$ cat src/rtl/keypad_scanner.sv
// keypad_scanner: row/column matrix keypad scanner with debounce and auto-repeat.
//
// The scanner drives one active-low column at a time and samples the
// active-low rows through a two-flop synchronizer. It collects one result per
// frame (NONE, SINGLE or MULTI), debounces presses and releases over whole
// frames, and emits a one-cycle key event. While a key is held it can also
// emit auto-repeat events.
//
// Ports:
//   clk        system clock
//   reset      synchronous, active-high reset
//   rows       keypad rows, pulled up, 0 = switch closed on the driven column (async)
//   columns    column drive, active-low, one bit low at a time once scanning
//   key_code   code of the current / last accepted key
//   key_valid  one-cycle pulse per press or repeat event
//   key_down   level, a debounced key is held
//   multi_key  level, the last completed frame saw more than one closed switch
module keypad_scanner #(
  parameter int NUM_ROWS     = 4,
  parameter int NUM_COLS     = 3,
  parameter int SCAN_DIV     = 8,
  parameter int DEBOUNCE     = 4,
  parameter int REPEAT_DELAY = 64,
  parameter int REPEAT_RATE  = 16,
  parameter int MAP_PHONE    = 1,
  localparam int CODE_W = ($clog2(NUM_ROWS*NUM_COLS) < 1) ? 1 : $clog2(NUM_ROWS*NUM_COLS)
) (
  input  logic                clk,
  input  logic                reset,
  input  logic [NUM_ROWS-1:0] rows,
  output logic [NUM_COLS-1:0] columns,
  output logic [CODE_W-1:0]   key_code,
  output logic                key_valid,
  output logic                key_down,
  output logic                multi_key
);

  localparam int COL_W   = ($clog2(NUM_COLS) < 1) ? 1 : $clog2(NUM_COLS);
  localparam int DIV_W   = ($clog2(SCAN_DIV) < 1) ? 1 : $clog2(SCAN_DIV);
  localparam int DB_W    = ($clog2(DEBOUNCE + 1) < 1) ? 1 : $clog2(DEBOUNCE + 1);
  localparam int REP_MAX = (REPEAT_DELAY > REPEAT_RATE) ? REPEAT_DELAY : REPEAT_RATE;
  localparam int REP_W   = ($clog2(REP_MAX + 1) < 1) ? 1 : $clog2(REP_MAX + 1);

  typedef enum logic [1:0] {IDLE, PRESS_DB, HELD, REL_DB} state_t;

  // Column scan
  logic             running;
  logic [COL_W-1:0] col_idx;
  logic [COL_W-1:0] col_next;
  logic [DIV_W-1:0] div_cnt;
  logic             slot_end;
  logic             frame_end;

  // Row synchronizer
  logic [NUM_ROWS-1:0] rows_meta;
  logic [NUM_ROWS-1:0] rows_sync;

  // Per-column and per-frame results
  logic [1:0]        col_cnt;
  logic [CODE_W-1:0] col_raw;
  logic [1:0]        acc_cnt;
  logic [CODE_W-1:0] acc_raw;
  logic [2:0]        sum_cnt;
  logic [1:0]        frame_cnt;
  logic [CODE_W-1:0] frame_raw;
  logic              frame_single;
  logic              frame_multi;

  // Key FSM
  state_t            state;
  logic [DB_W-1:0]   cnt;
  logic [CODE_W-1:0] cand;
  logic [REP_W-1:0]  rep_cnt;
  logic              rep_first;
  logic              match;
  logic              db_hit;
  logic              rep_hit;

  function automatic logic [NUM_COLS-1:0] col_drive(input logic [COL_W-1:0] idx);
    logic [NUM_COLS-1:0] v;
    for (int unsigned c = 0; c < NUM_COLS; c++) begin
      v[c] = (c != 32'(idx));
    end
    return v;
  endfunction

  function automatic logic [CODE_W-1:0] map_code(input logic [CODE_W-1:0] raw);
    if (MAP_PHONE == 1 && NUM_ROWS == 4 && NUM_COLS == 3) begin
      if (32'(raw) < 32'd9)        return CODE_W'(32'(raw) + 32'd1);
      else if (32'(raw) == 32'd9)  return CODE_W'(10);
      else if (32'(raw) == 32'd10) return '0;
      else                         return raw;
    end
    return raw;
  endfunction

  always_comb begin
    slot_end  = running && (div_cnt == DIV_W'(SCAN_DIV - 1));
    frame_end = slot_end && (col_idx == COL_W'(NUM_COLS - 1));
    col_next  = (col_idx == COL_W'(NUM_COLS - 1)) ? '0 : col_idx + 1'b1;
  end

  // The first cycle out of reset only starts the scan, so column 0 is then
  // low for a full SCAN_DIV cycles with div_cnt aligned to the drive.
  always_ff @(posedge clk) begin
    if (reset) begin
      running <= 1'b0;
      col_idx <= '0;
      div_cnt <= '0;
      columns <= '1;
    end else if (!running) begin
      running <= 1'b1;
      columns <= col_drive('0);
    end else if (div_cnt == DIV_W'(SCAN_DIV - 1)) begin
      div_cnt <= '0;
      col_idx <= col_next;
      columns <= col_drive(col_next);
    end else begin
      div_cnt <= div_cnt + 1'b1;
    end
  end

  always_ff @(posedge clk) begin
    if (reset) begin
      rows_meta <= '1;
      rows_sync <= '1;
    end else begin
      rows_meta <= rows;
      rows_sync <= rows_meta;
    end
  end

  // Count closed switches in the driven column (saturating at 2) and the raw
  // index of the last one found; only meaningful when exactly one is closed.
  always_comb begin
    col_cnt = '0;
    col_raw = '0;
    for (int unsigned r = 0; r < NUM_ROWS; r++) begin
      if (!rows_sync[r]) begin
        if (col_cnt != 2'd2) col_cnt = col_cnt + 1'b1;
        col_raw = CODE_W'((NUM_ROWS - 1 - r) * NUM_COLS + (NUM_COLS - 1 - 32'(col_idx)));
      end
    end
  end

  always_comb begin
    sum_cnt      = {1'b0, acc_cnt} + {1'b0, col_cnt};
    frame_cnt    = (sum_cnt >= 3'd2) ? 2'd2 : sum_cnt[1:0];
    frame_raw    = (col_cnt != 2'd0) ? col_raw : acc_raw;
    frame_single = (frame_cnt == 2'd1);
    frame_multi  = (frame_cnt == 2'd2);
    match        = frame_single && (frame_raw == cand);
    db_hit       = (32'(cnt) + 32'd1 >= 32'(DEBOUNCE));
    rep_hit      = (32'(rep_cnt) + 32'd1 ==
                    (rep_first ? 32'(REPEAT_DELAY) : 32'(REPEAT_RATE)));
  end

  always_ff @(posedge clk) begin
    if (reset) begin
      acc_cnt <= '0;
      acc_raw <= '0;
    end else if (slot_end) begin
      acc_cnt <= frame_end ? 2'd0 : frame_cnt;
      if (col_cnt != 2'd0) acc_raw <= col_raw;
    end
  end

  // cand keeps the raw index of the debounced key through HELD and REL_DB;
  // rep_cnt is left untouched in REL_DB so a bounce back to HELD resumes it.
  always_ff @(posedge clk) begin
    if (reset) begin
      state     <= IDLE;
      cnt       <= '0;
      cand      <= '0;
      rep_cnt   <= '0;
      rep_first <= 1'b1;
      key_code  <= '0;
      key_valid <= 1'b0;
      key_down  <= 1'b0;
      multi_key <= 1'b0;
    end else begin
      key_valid <= 1'b0;
      if (frame_end) begin
        multi_key <= frame_multi;
        unique case (state)
          IDLE: begin
            if (frame_single) begin
              cand <= frame_raw;
              if (DEBOUNCE <= 1) begin
                key_code  <= map_code(frame_raw);
                key_valid <= 1'b1;
                key_down  <= 1'b1;
                rep_cnt   <= '0;
                rep_first <= 1'b1;
                state     <= HELD;
              end else begin
                cnt   <= DB_W'(1);
                state <= PRESS_DB;
              end
            end
          end
          PRESS_DB: begin
            if (match) begin
              if (db_hit) begin
                key_code  <= map_code(cand);
                key_valid <= 1'b1;
                key_down  <= 1'b1;
                rep_cnt   <= '0;
                rep_first <= 1'b1;
                state     <= HELD;
              end else begin
                cnt <= cnt + 1'b1;
              end
            end else begin
              state <= IDLE;
            end
          end
          HELD: begin
            if (match) begin
              if (REPEAT_RATE != 0) begin
                if (rep_hit) begin
                  key_valid <= 1'b1;
                  rep_cnt   <= '0;
                  rep_first <= 1'b0;
                end else begin
                  rep_cnt <= rep_cnt + 1'b1;
                end
              end
            end else if (DEBOUNCE <= 1) begin
              key_down <= 1'b0;
              state    <= IDLE;
            end else begin
              cnt   <= DB_W'(1);
              state <= REL_DB;
            end
          end
          REL_DB: begin
            if (match) begin
              state <= HELD;
            end else if (db_hit) begin
              key_down <= 1'b0;
              state    <= IDLE;
            end else begin
              cnt <= cnt + 1'b1;
            end
          end
          default: state <= IDLE;
        endcase
      end
    end
  end

endmodule

$ cat config.mk
export PLATFORM = asap7
export DESIGN_NAME = keypad_scanner
export DESIGN_NICKNAME = d
export VERILOG_FILES = /design/src/rtl/keypad_scanner.sv
export SDC_FILE = /design/constraint.sdc
export NUM_CORES = 1
export LEC_CHECK = 0
export BUFFER_PORTS_ARGS = -buffer_cell BUFx2_ASAP7_75t_R
export CORE_MARGIN = 3
export CORE_UTILIZATION = 35
export CORNER = WC
export DETAILED_ROUTE_END_ITERATION = 10
export GPL_TIMING_DRIVEN = 0
export HOLD_SLACK_MARGIN = 12.0
export PLACE_DENSITY = 0.53
export SLEW_MARGIN = 20
export SYNTH_ARGS = -nofsm -noshare
export SYNTH_HDL_FRONTEND = slang
export SYNTH_SLANG_ARGS = --single-unit
$ cat constraint.sdc
# times in ps, capacitances in fF
create_clock -name clk -period 680 [get_ports clk]
set_clock_uncertainty 15 [all_clocks]
set_input_delay 68 -clock clk [delete_from_list [all_inputs] [get_ports clk]]
set_output_delay 68 -clock clk [all_outputs]
set_load 1 [all_outputs]
Yosys cells after proc, flatten, opt, wreduce, memory -nomap -nowiden
Cells that the tools add are included.
- add/subtract/negate cells: 15
- order comparisons: 3
- equality and inequality tests: 27
- muxes and demuxes: 58
- bitwise operators: 2
- reduce and logical (&&, ||, !) cells: 18
- operators by type and width (cell ; number):
    4-bit 2-to-1 mux ; 9
    7-bit 2-to-1 mux ; 5
    2-bit 2-to-1 mux ; 15
    2-bit != test (second input constant) ; 11
    3-bit 2-to-1 mux ; 6
    1-bit 2-to-1 mux ; 17
    5-bit AND reduction ; 3
    7-bit one-hot mux with 2 select lines ; 1
    3-bit one-hot mux with 4 select lines ; 1
    6-bit AND reduction ; 2
    2-bit by 1-bit adder with 2-bit output (second input constant) ; 4
    7-bit by 1-bit adder with 8-bit output (second input constant) ; 1
    2-bit == test (second input constant) ; 4
    4-bit == test (second input constant) ; 2
    8-bit by 7-bit == test with 1-bit output ; 1
    2-bit one-hot mux with 4 select lines ; 1
    2-bit nonzero test ; 4
    7-bit by 1-bit adder with 7-bit output (second input constant) ; 1
    3-bit by 1-bit adder with 3-bit output (second input constant) ; 2
    3-bit != test (second input constant) ; 2
    1-bit one-hot mux with 2 select lines ; 3
    2-bit by 4-bit adder with 4-bit output (first input constant) ; 1
    3-bit by 1-bit adder with 4-bit output (second input constant) ; 1
    3-bit by 4-bit adder with 4-bit output (first input constant) ; 1
    other kinds (20) ; 25
- flip-flop bits (word level): 47
- input port bits: 6
- output and inout bits: 10
- logic and storage cells: 141

Depth between registers and ports, before layout
Gate-level depths: netlist of run 1.
- word-level depth: 20
- mapped depth: 11

Least setup slack after synthesis of run 1
OpenSTA, ideal clock, no wires.
- kind: reg-to-reg
- start: register running
- end: register cand[2]
- arrival time: 550.1 ps
- required time: 637.4 ps
- path slack: 87.4 ps
- cell stages (with the launch flop): 11
- path buffers: 4
- clock period less this slack: 592.6 ps
- cells stage by stage: DFFHQNx1 -> OR3x1 -> OR2x2 -> BUFx2 -> OR2x2 -> BUFx2 -> OR5x1 -> BUFx2 -> NAND2x1 -> OA211x2 -> BUFx2
- word-level cells in the longest chain between the ends: 3
- ends and longest elaborated chain (what ; line ; text):
    from (decl) ; 47 ; logic running;
    from (signal assigned) ; 107 ; running <= 1'b0;
    from (signal assigned) ; 112 ; running <= 1'b1;
    1-bit logical AND ; 98 ; slot_end = running && (div_cnt == DIV_W'(SCAN_DIV - 1));
    1-bit logical AND ; 99 ; frame_end = slot_end && (col_idx == COL_W'(NUM_COLS - 1));
    3-bit AND reduction (no line) ; - ;
    to (signal assigned) ; 188 ; cand <= frame_raw;
    to (decl) ; 72 ; logic [CODE_W-1:0] cand;
Every way passes these cells.
A chain may end at the register's enable or synchronous reset.

Worst setup path in the final report of run 1
- start: register rows_sync[1]
- end: register rep_cnt[2]
- word-level cells in the longest chain between the ends: 14
- elaborated cells between the ends (all ways): 23
- ends and longest elaborated chain (what ; line ; text):
    from (decl) ; 56 ; logic [NUM_ROWS-1:0] rows_sync;
    from (signal assigned) ; 129 ; rows_sync <= rows_meta;
    2-bit 2-to-1 mux ; 139 ; if (!rows_sync[r]) begin
    2-bit by 1-bit adder with 2-bit output / 2-bit != test (equally long branches) ; 140 ; if (col_cnt != 2'd2) col_cnt = col_cnt + 1'b1;
    2-bit 2-to-1 mux ; 140 ;
    2-bit 2-to-1 mux ; 139 ;
    2-bit by 1-bit adder with 2-bit output / 2-bit != test (equally long branches) ; 140 ;
    2-bit 2-to-1 mux ; 140 ;
    2-bit 2-to-1 mux ; 139 ;
    2-bit by 2-bit adder with 3-bit output ; 147 ; sum_cnt = {1'b0, acc_cnt} + {1'b0, col_cnt};
    3-bit by 2-bit greater-or-equal comparator with 1-bit output ; 148 ; frame_cnt = (sum_cnt >= 3'd2) ? 2'd2 : sum_cnt[1:0];
    2-bit 2-to-1 mux ; 148 ;
    2-bit by 1-bit == test with 1-bit output ; 150 ; frame_single = (frame_cnt == 2'd1);
    1-bit logical AND (*) ; 152 ; match = frame_single && (frame_raw == cand);
    2-bit != test (no line) ; - ;
    5-bit AND reduction (no line) (*) ; - ;
    to (signal assigned) ; 226 ; rep_cnt <= rep_cnt + 1'b1;
    to (decl) ; 73 ; logic [REP_W-1:0] rep_cnt;
Mark *: on every way between the ends. The rest lies on a longest branch, timed or not.

==> qor.yml, run 1 <==
clocking:
  cts.sink_count: 47
  root_buffer: "BUFx4"
  numCtsBuffers: 5
  cts_buffer_depth: 2
  ctsHtreeMaxLevel: 2
  cts_tree: "built"
  cts_setup_buffers: 0
  worstSkewPairLatency_ps: 87
  clk_pin_slew_ps: 48
worst_setup_path:
  cp-end-kind: "register"
  cp_cell_sequence: "INVx1 > OA31x2 > OA222x2 > XOR2x2 > OR4x1 > OR4x1 > OR5x1 > AOI21x1"
  cp_max_fo: 7
  endpoint: "rep_cnt[2]$_SDFFE_PP0P_"
  cp_data_arrival_time_ps: 685
  critPathSlowestCell: "DFFHQNx1"
  critPathLaunch: "rows_sync[1]$_SDFF_PP1_"
  cp.depth: 8
  timing.rr.start: "rows_sync[1]$_SDFF_PP1_"
  cp_common_cell: "OR4x1"
  crit_buf_inv: 1
  reg2reg_slack_ps: 43
  worstSetupStartpointType: "register"
  critical-path-max-stage-delay_ps: 109
  r2r_end: "rep_cnt[2]$_SDFFE_PP0P_"
  required_ps: 728
  cp_top_family: "simple AND/OR/NAND/NOR gates"
  critPathKind: "register to register"
  reg2regPathDepth: 8
sta:
  worst_slew_pin_slew_ps: 110
  period_needed_ps: 637
  layout_setup_ws_ps: 43.1
  rsz0062_at_grt: "no"
  hold_viol: 0
  timing.fmax_mhz: 1570
  slew-limit-headroom: 0.655
  post-route-period-util: 0.937
  setup_tns_ps: 0
  drv_slew: 0
  setup_viol: 0
routing:
  m3WireLength_um: 355
  wl_per_cell_um: 1.75
  wl_m2_um: 348
  drt_iter0_markers: 70
  remaining_drc_errors: 0
  routed_wl_um: 770
  dr.pass1.iters: 2
  wl_m4_um: 57
  via_per_inst: 6.38
  ant_nets: 0
  dr_total_vias: 2812
synth:
  synth_cell_type_count: 36
  yosys-top-cells-count: "DFFHQNx1, INVx1, NAND2x1, BUFx2, AO21x1"
  synth_largest_area_cell: "DFFHQNx1"
  synth_top_cell_area_share: 0.337
  netlist_area_um2: 40.6
  avgSynthCellArea_um2: 0.121
  yosys_warnings: 1
  synthesis.nets: 342
  synth.area.top_cells: "DFFHQNx1, NAND2x1, AO21x1, INVx1, BUFx2"
  ys_seq_elements: 47
  yosysMostFrequentCell: "DFFHQNx1"
  async_flop_share: 0
  ys_seq_area_frac: 0.337
  synth_cells: 336
  synth_flop_cell: "DFFHQNx1"
worst_hold_path:
  hp-class: "input port to register"
status:
  status: "finished, final reports clean"
cells_and_area:
  diodes: 0
  syn_to_final_growth_pct: 11.6
  drive_gt1_frac: 0.320
  final_nets: 368
global_routing:
  overflow: 0
  grt.total_usage: 0.0335
  grt_first_pass_wirelength_mm: 1.25
  grt_max_degree: 18
  grt_pass1_vias: 2543
floorplanning:
  num_rows: 39
  chipHeight_um: 16.8
  start_util: 0.359
  die-area_um2: 281
  io_pins: 16
  chipWidth_um: 16.8
  core-area_um2: 113
placed_design:
  preCtsSetupSlack_ps: 49.7
  dpl.hpwl_um: 587
  io_buffers: 15
  gp_congestion: 0.536
job:
  cap_violations: 0
pwr:
  ir_drop_uv: 790
  p_leak_nw: 581
  powerDensity_mw_per_mm2: 2560
[worst min path at each step]
stage	from	end	slack [ps]	cells after the start
2_1_floorplan	rows_meta[0]$_SDFF_PP1_	rows_sync[0]$_SDFF_PP1_	52	1
3_3_place_gp	rows_meta[3]$_SDFF_PP1_	rows_sync[3]$_SDFF_PP1_	53	1
3_5_place_dp	rows_meta[1]$_SDFF_PP1_	rows_sync[1]$_SDFF_PP1_	53	1
4_1_cts	rows[1]	rows_meta[1]$_SDFF_PP1_	17	3
5_1_grt	rows[3]	rows_meta[3]$_SDFF_PP1_	14	3
6_report	rows[3]	rows_meta[3]$_SDFF_PP1_	20	3
[timing repair]
action / CTS / global route
hold endpoints to repair: 4 / 0
setup endpoints to repair: 0 / 0
resized for setup: 0 / 0
hold buffers: 4 / 0
[metal layers]
layer  GRT usage  vias to the layer above  share of wire
M5       0.00687                        0          0.013
M7             0                        -              0
M2        0.0790                     1522           0.45
M6             0                        0              0
M3        0.0619                       85           0.46
M1             -                     1196              -
M4        0.0149                        9          0.074
[cells by family (layout without fill, tap and decap cells)]
kind of cell             Yosys count  after routing  synth area share
buffers and inverters             75            102             0.105
AND/OR/NAND/NOR                  124            124             0.288
XOR/XNOR                           9              9            0.0355
flip-flops                        47             47             0.337
AO/OA/AOI/OAI                     80             80             0.230
adder cells (fa/ha/maj)            1              1           0.00323
[through the flow]
stage | instance area (µm²) | utilization | instances | power (mW) | hold slack, ps
2_1_floorplan | 40.6 | - | 336 | 0.0790 | 52.4
3_3_place_gp | 44.0 | 0.389 | 429 | 0.0811 | 52.7
3_5_place_dp | 44.0 | 0.389 | 429 | 0.0812 | 52.9
4_1_cts | 45.3 | 0.401 | 441 | 0.117 | 17.2
5_1_grt | 45.3 | 0.401 | 441 | 0.120 | 13.5
6_report | 45.3 | 0.401 | 441 | 0.116 | 19.5
[state kept, by name (all words and copies together), names as in the netlist, 3 cells and up]
signal / flops
key_code: 4
columns: 3
div_cnt: 3
cand: 4
acc_raw: 4
rows_sync: 4
rows_meta: 4
rep_cnt: 7
cnt: 3
[report_power, final]
part	internal, mW	switching, mW	leakage, nW
sequential	0.0647	0.000871	129
clock	0.0131	0.0243	14.0
combinational	0.00595	0.00651	438
[placed cells by master, fill, tap and decap left out, drive strengths merged, types with 7 or more instances in the layout]
cell / count
NOR2: 12
OR2: 12
AO21: 24
OR4: 9
AOI21: 9
BUF: 54
AND3: 17
XNOR2: 7
NAND2: 27
OR3: 21
OA21: 12
DFFHQN: 47
AND2: 9
INV: 47
OA211: 10
[layout make-up]
cell class	instances	area, µm²
inverter	45	1.97
clock inverter	3	0.539
sequential	47	13.7
timing repair buffer	19	1.39
clock buffer	5	0.510
tap	78	2.27
buffer	30	2.30
multi-input combinational	214	22.6
fill	579	67.8
[tightest hold or removal path, cell delays in order]
cell and delay, ps:
BUFx2 23, BUFx2 26, OR2x2 32
Note: power is estimated with default switching activity, not from simulation.
==> run 2: changes to the inputs <==
- CORE_UTILIZATION: 35 -> 61
- PLACE_DENSITY: 0.53 -> 0.81
==> qor.yml, run 2 (synthesis gave the netlist of run 1 again) <==
worst_hold_path:
  hp-start: "reset"
  hp-class: "input port to register"
floorplanning:
  chipHeight_um: 14.2
  die-area_um2: 201
  io_pins: 16
  start_util: 0.640
  chipWidth_um: 14.2
  num_rows: 29
  core-area_um2: 63.4
worst_setup_path:
  required_ps: 728
  cp_data_arrival_time_ps: 691
  cp.depth: 8
  critPathSlowestCell: "DFFHQNx1"
  r2r_end: "rep_cnt[2]$_SDFFE_PP0P_"
  reg2regPathDepth: 8
  critPathLaunch: "rows_sync[1]$_SDFF_PP1_"
  crit_buf_inv: 1
  critPathKind: "register to register"
  cp-end-kind: "register"
  worstSetupStartpointType: "register"
  cp_top_family: "simple AND/OR/NAND/NOR gates"
  reg2reg_slack_ps: 37
  cp_max_fo: 7
  timing.rr.start: "rows_sync[1]$_SDFF_PP1_"
  cp_cell_sequence: "INVx1 > OA31x2 > OA222x2 > XOR2x2 > OR4x1 > OR4x1 > OR5x1 > AOI21x1"
  endpoint: "rep_cnt[2]$_SDFFE_PP0P_"
  cp_common_cell: "OR4x1"
  critical-path-max-stage-delay_ps: 113
global_routing:
  overflow: 0
  grt_max_degree: 15
  grt.total_usage: 0.0440
  grt_pass1_vias: 2546
  grt_first_pass_wirelength_mm: 1.18
routing:
  remaining_drc_errors: 0
  dr_total_vias: 2902
  ant_nets: 0
  routed_wl_um: 729
  wl_m2_um: 303
  wl_per_cell_um: 1.72
  m3WireLength_um: 344
  drt_iter0_markers: 60
  dr.pass1.iters: 2
  wl_m4_um: 65
  via_per_inst: 6.83
cells_and_area:
  final_nets: 372
  multi_input_area_um2: 22.6
  stdcell_area_um2: 44.6
  final_cell_mix: "BUFx2, DFFHQNx1, INVx1, NAND2x1, AO21x1"
  drive_gt1_frac: 0.327
  fill_cells: 364
  layout_commonest_cell: "BUFx2"
  top_register: "rep_cnt"
  syn_to_final_growth_pct: 9.91
  largest_register_ffs: 7
  register_area_um2: 13.7
  diodes: 0
  instances_no_fill: 425
sta:
  period_needed_ps: 643
  worst_slew_pin_slew_ps: 107
  timing.fmax_mhz: 1550
  rsz0062_at_grt: "no"
  slew-limit-headroom: 0.665
  post-route-period-util: 0.946
  drv_slew: 0
  setup_viol: 0
  hold_ws_ps: 18.0
  hold_viol: 0
  setup_tns_ps: 0
clocking:
  cts_tree: "built"
  clk_pin_slew_ps: 67
  cts_setup_buffers: 0
  ctsHtreeMaxLevel: 2
  worstSkewPairLatency_ps: 85
  cts_buffer_depth: 2
  root_buffer: "BUFx2"
  numCtsBuffers: 5
  cts.sink_count: 47
placed_design:
  io_buffers: 15
  place_inst: 409
  gp_congestion: 0.550
  placed_area_um2: 43.4
  dpl.hpwl_um: 551
pwr:
  ir_drop_uv: 804
  p_total_mw: 0.110
  p_leak_nw: 580
  powerDensity_mw_per_mm2: 2460
status:
  status: "finished, final reports clean"
job:
  cap_violations: 0
-- run 2: cell type report --
class,count,area share
flip-flops and latches,47,0.307
clock inverters,1,0.00229
clock buffers,7,0.0124
plain buffers,30,0.0516
multi-input cells,214,0.507
repair buffers,23,0.0376
well taps,58,0.0379
inverters,45,0.0441
-- run 2: what timing repair did --
action,CTS,global route
resized for setup,0,0
hold buffers,4,4
endpoints found under the hold margin,4,4
-- run 2: how the worst min path moves through the flow --
stage	depth (start not counted)	endpoint	slack, ps
final	3	key_code[3]$_SDFFE_PP0P_	18
after global routing	3	key_code[3]$_SDFFE_PP0P_	19
after CTS	3	rows_meta[3]$_SDFF_PP1_	15
after detailed placement	1	rows_sync[3]$_SDFF_PP1_	53
after global placement	1	rows_sync[3]$_SDFF_PP1_	52
after floorplan	1	rows_sync[0]$_SDFF_PP1_	52
-- run 2: metal layers --
| layer | share of wire | GRT usage | up-vias |
|---|---|---|---|
| M1 | - | - | 1204 |
| M7 | 0 | 0 | - |
| M6 | 0 | 0 | 0 |
| M3 | 0.47 | 0.0840 | 136 |
| M2 | 0.42 | 0.104 | 1547 |
| M4 | 0.089 | 0.0166 | 15 |
| M5 | 0.021 | 0.00791 | 0 |
-- run 2: power by group --
part           switching (mW)  leakage (nW)  internal [mW]
Clock                  0.0209          9.31        0.00998
Sequential           0.000862           129         0.0648
Combinational         0.00661           442        0.00618
-- run 2: worst register-to-register path, stage by stage, from the launching register on --
cell,delay [ps]
DFFHQNx1,113
INVx1,54
OA31x2,59
OA222x2,63
XOR2x2,46
OR4x1,72
OR4x1,93
OR5x1,85
AOI21x1,20
-- run 2: per-stage QoR --
| stage | util | setup slack (ps) |
|---|---|---|
| 2_1_floorplan | - | 87.3 |
| 3_3_place_gp | 0.684 | 59.1 |
| 3_5_place_dp | 0.684 | 52.0 |
| 4_1_cts | 0.699 | 36.7 |
| 5_1_grt | 0.704 | 22.1 |
| 6_report | 0.704 | 36.6 |
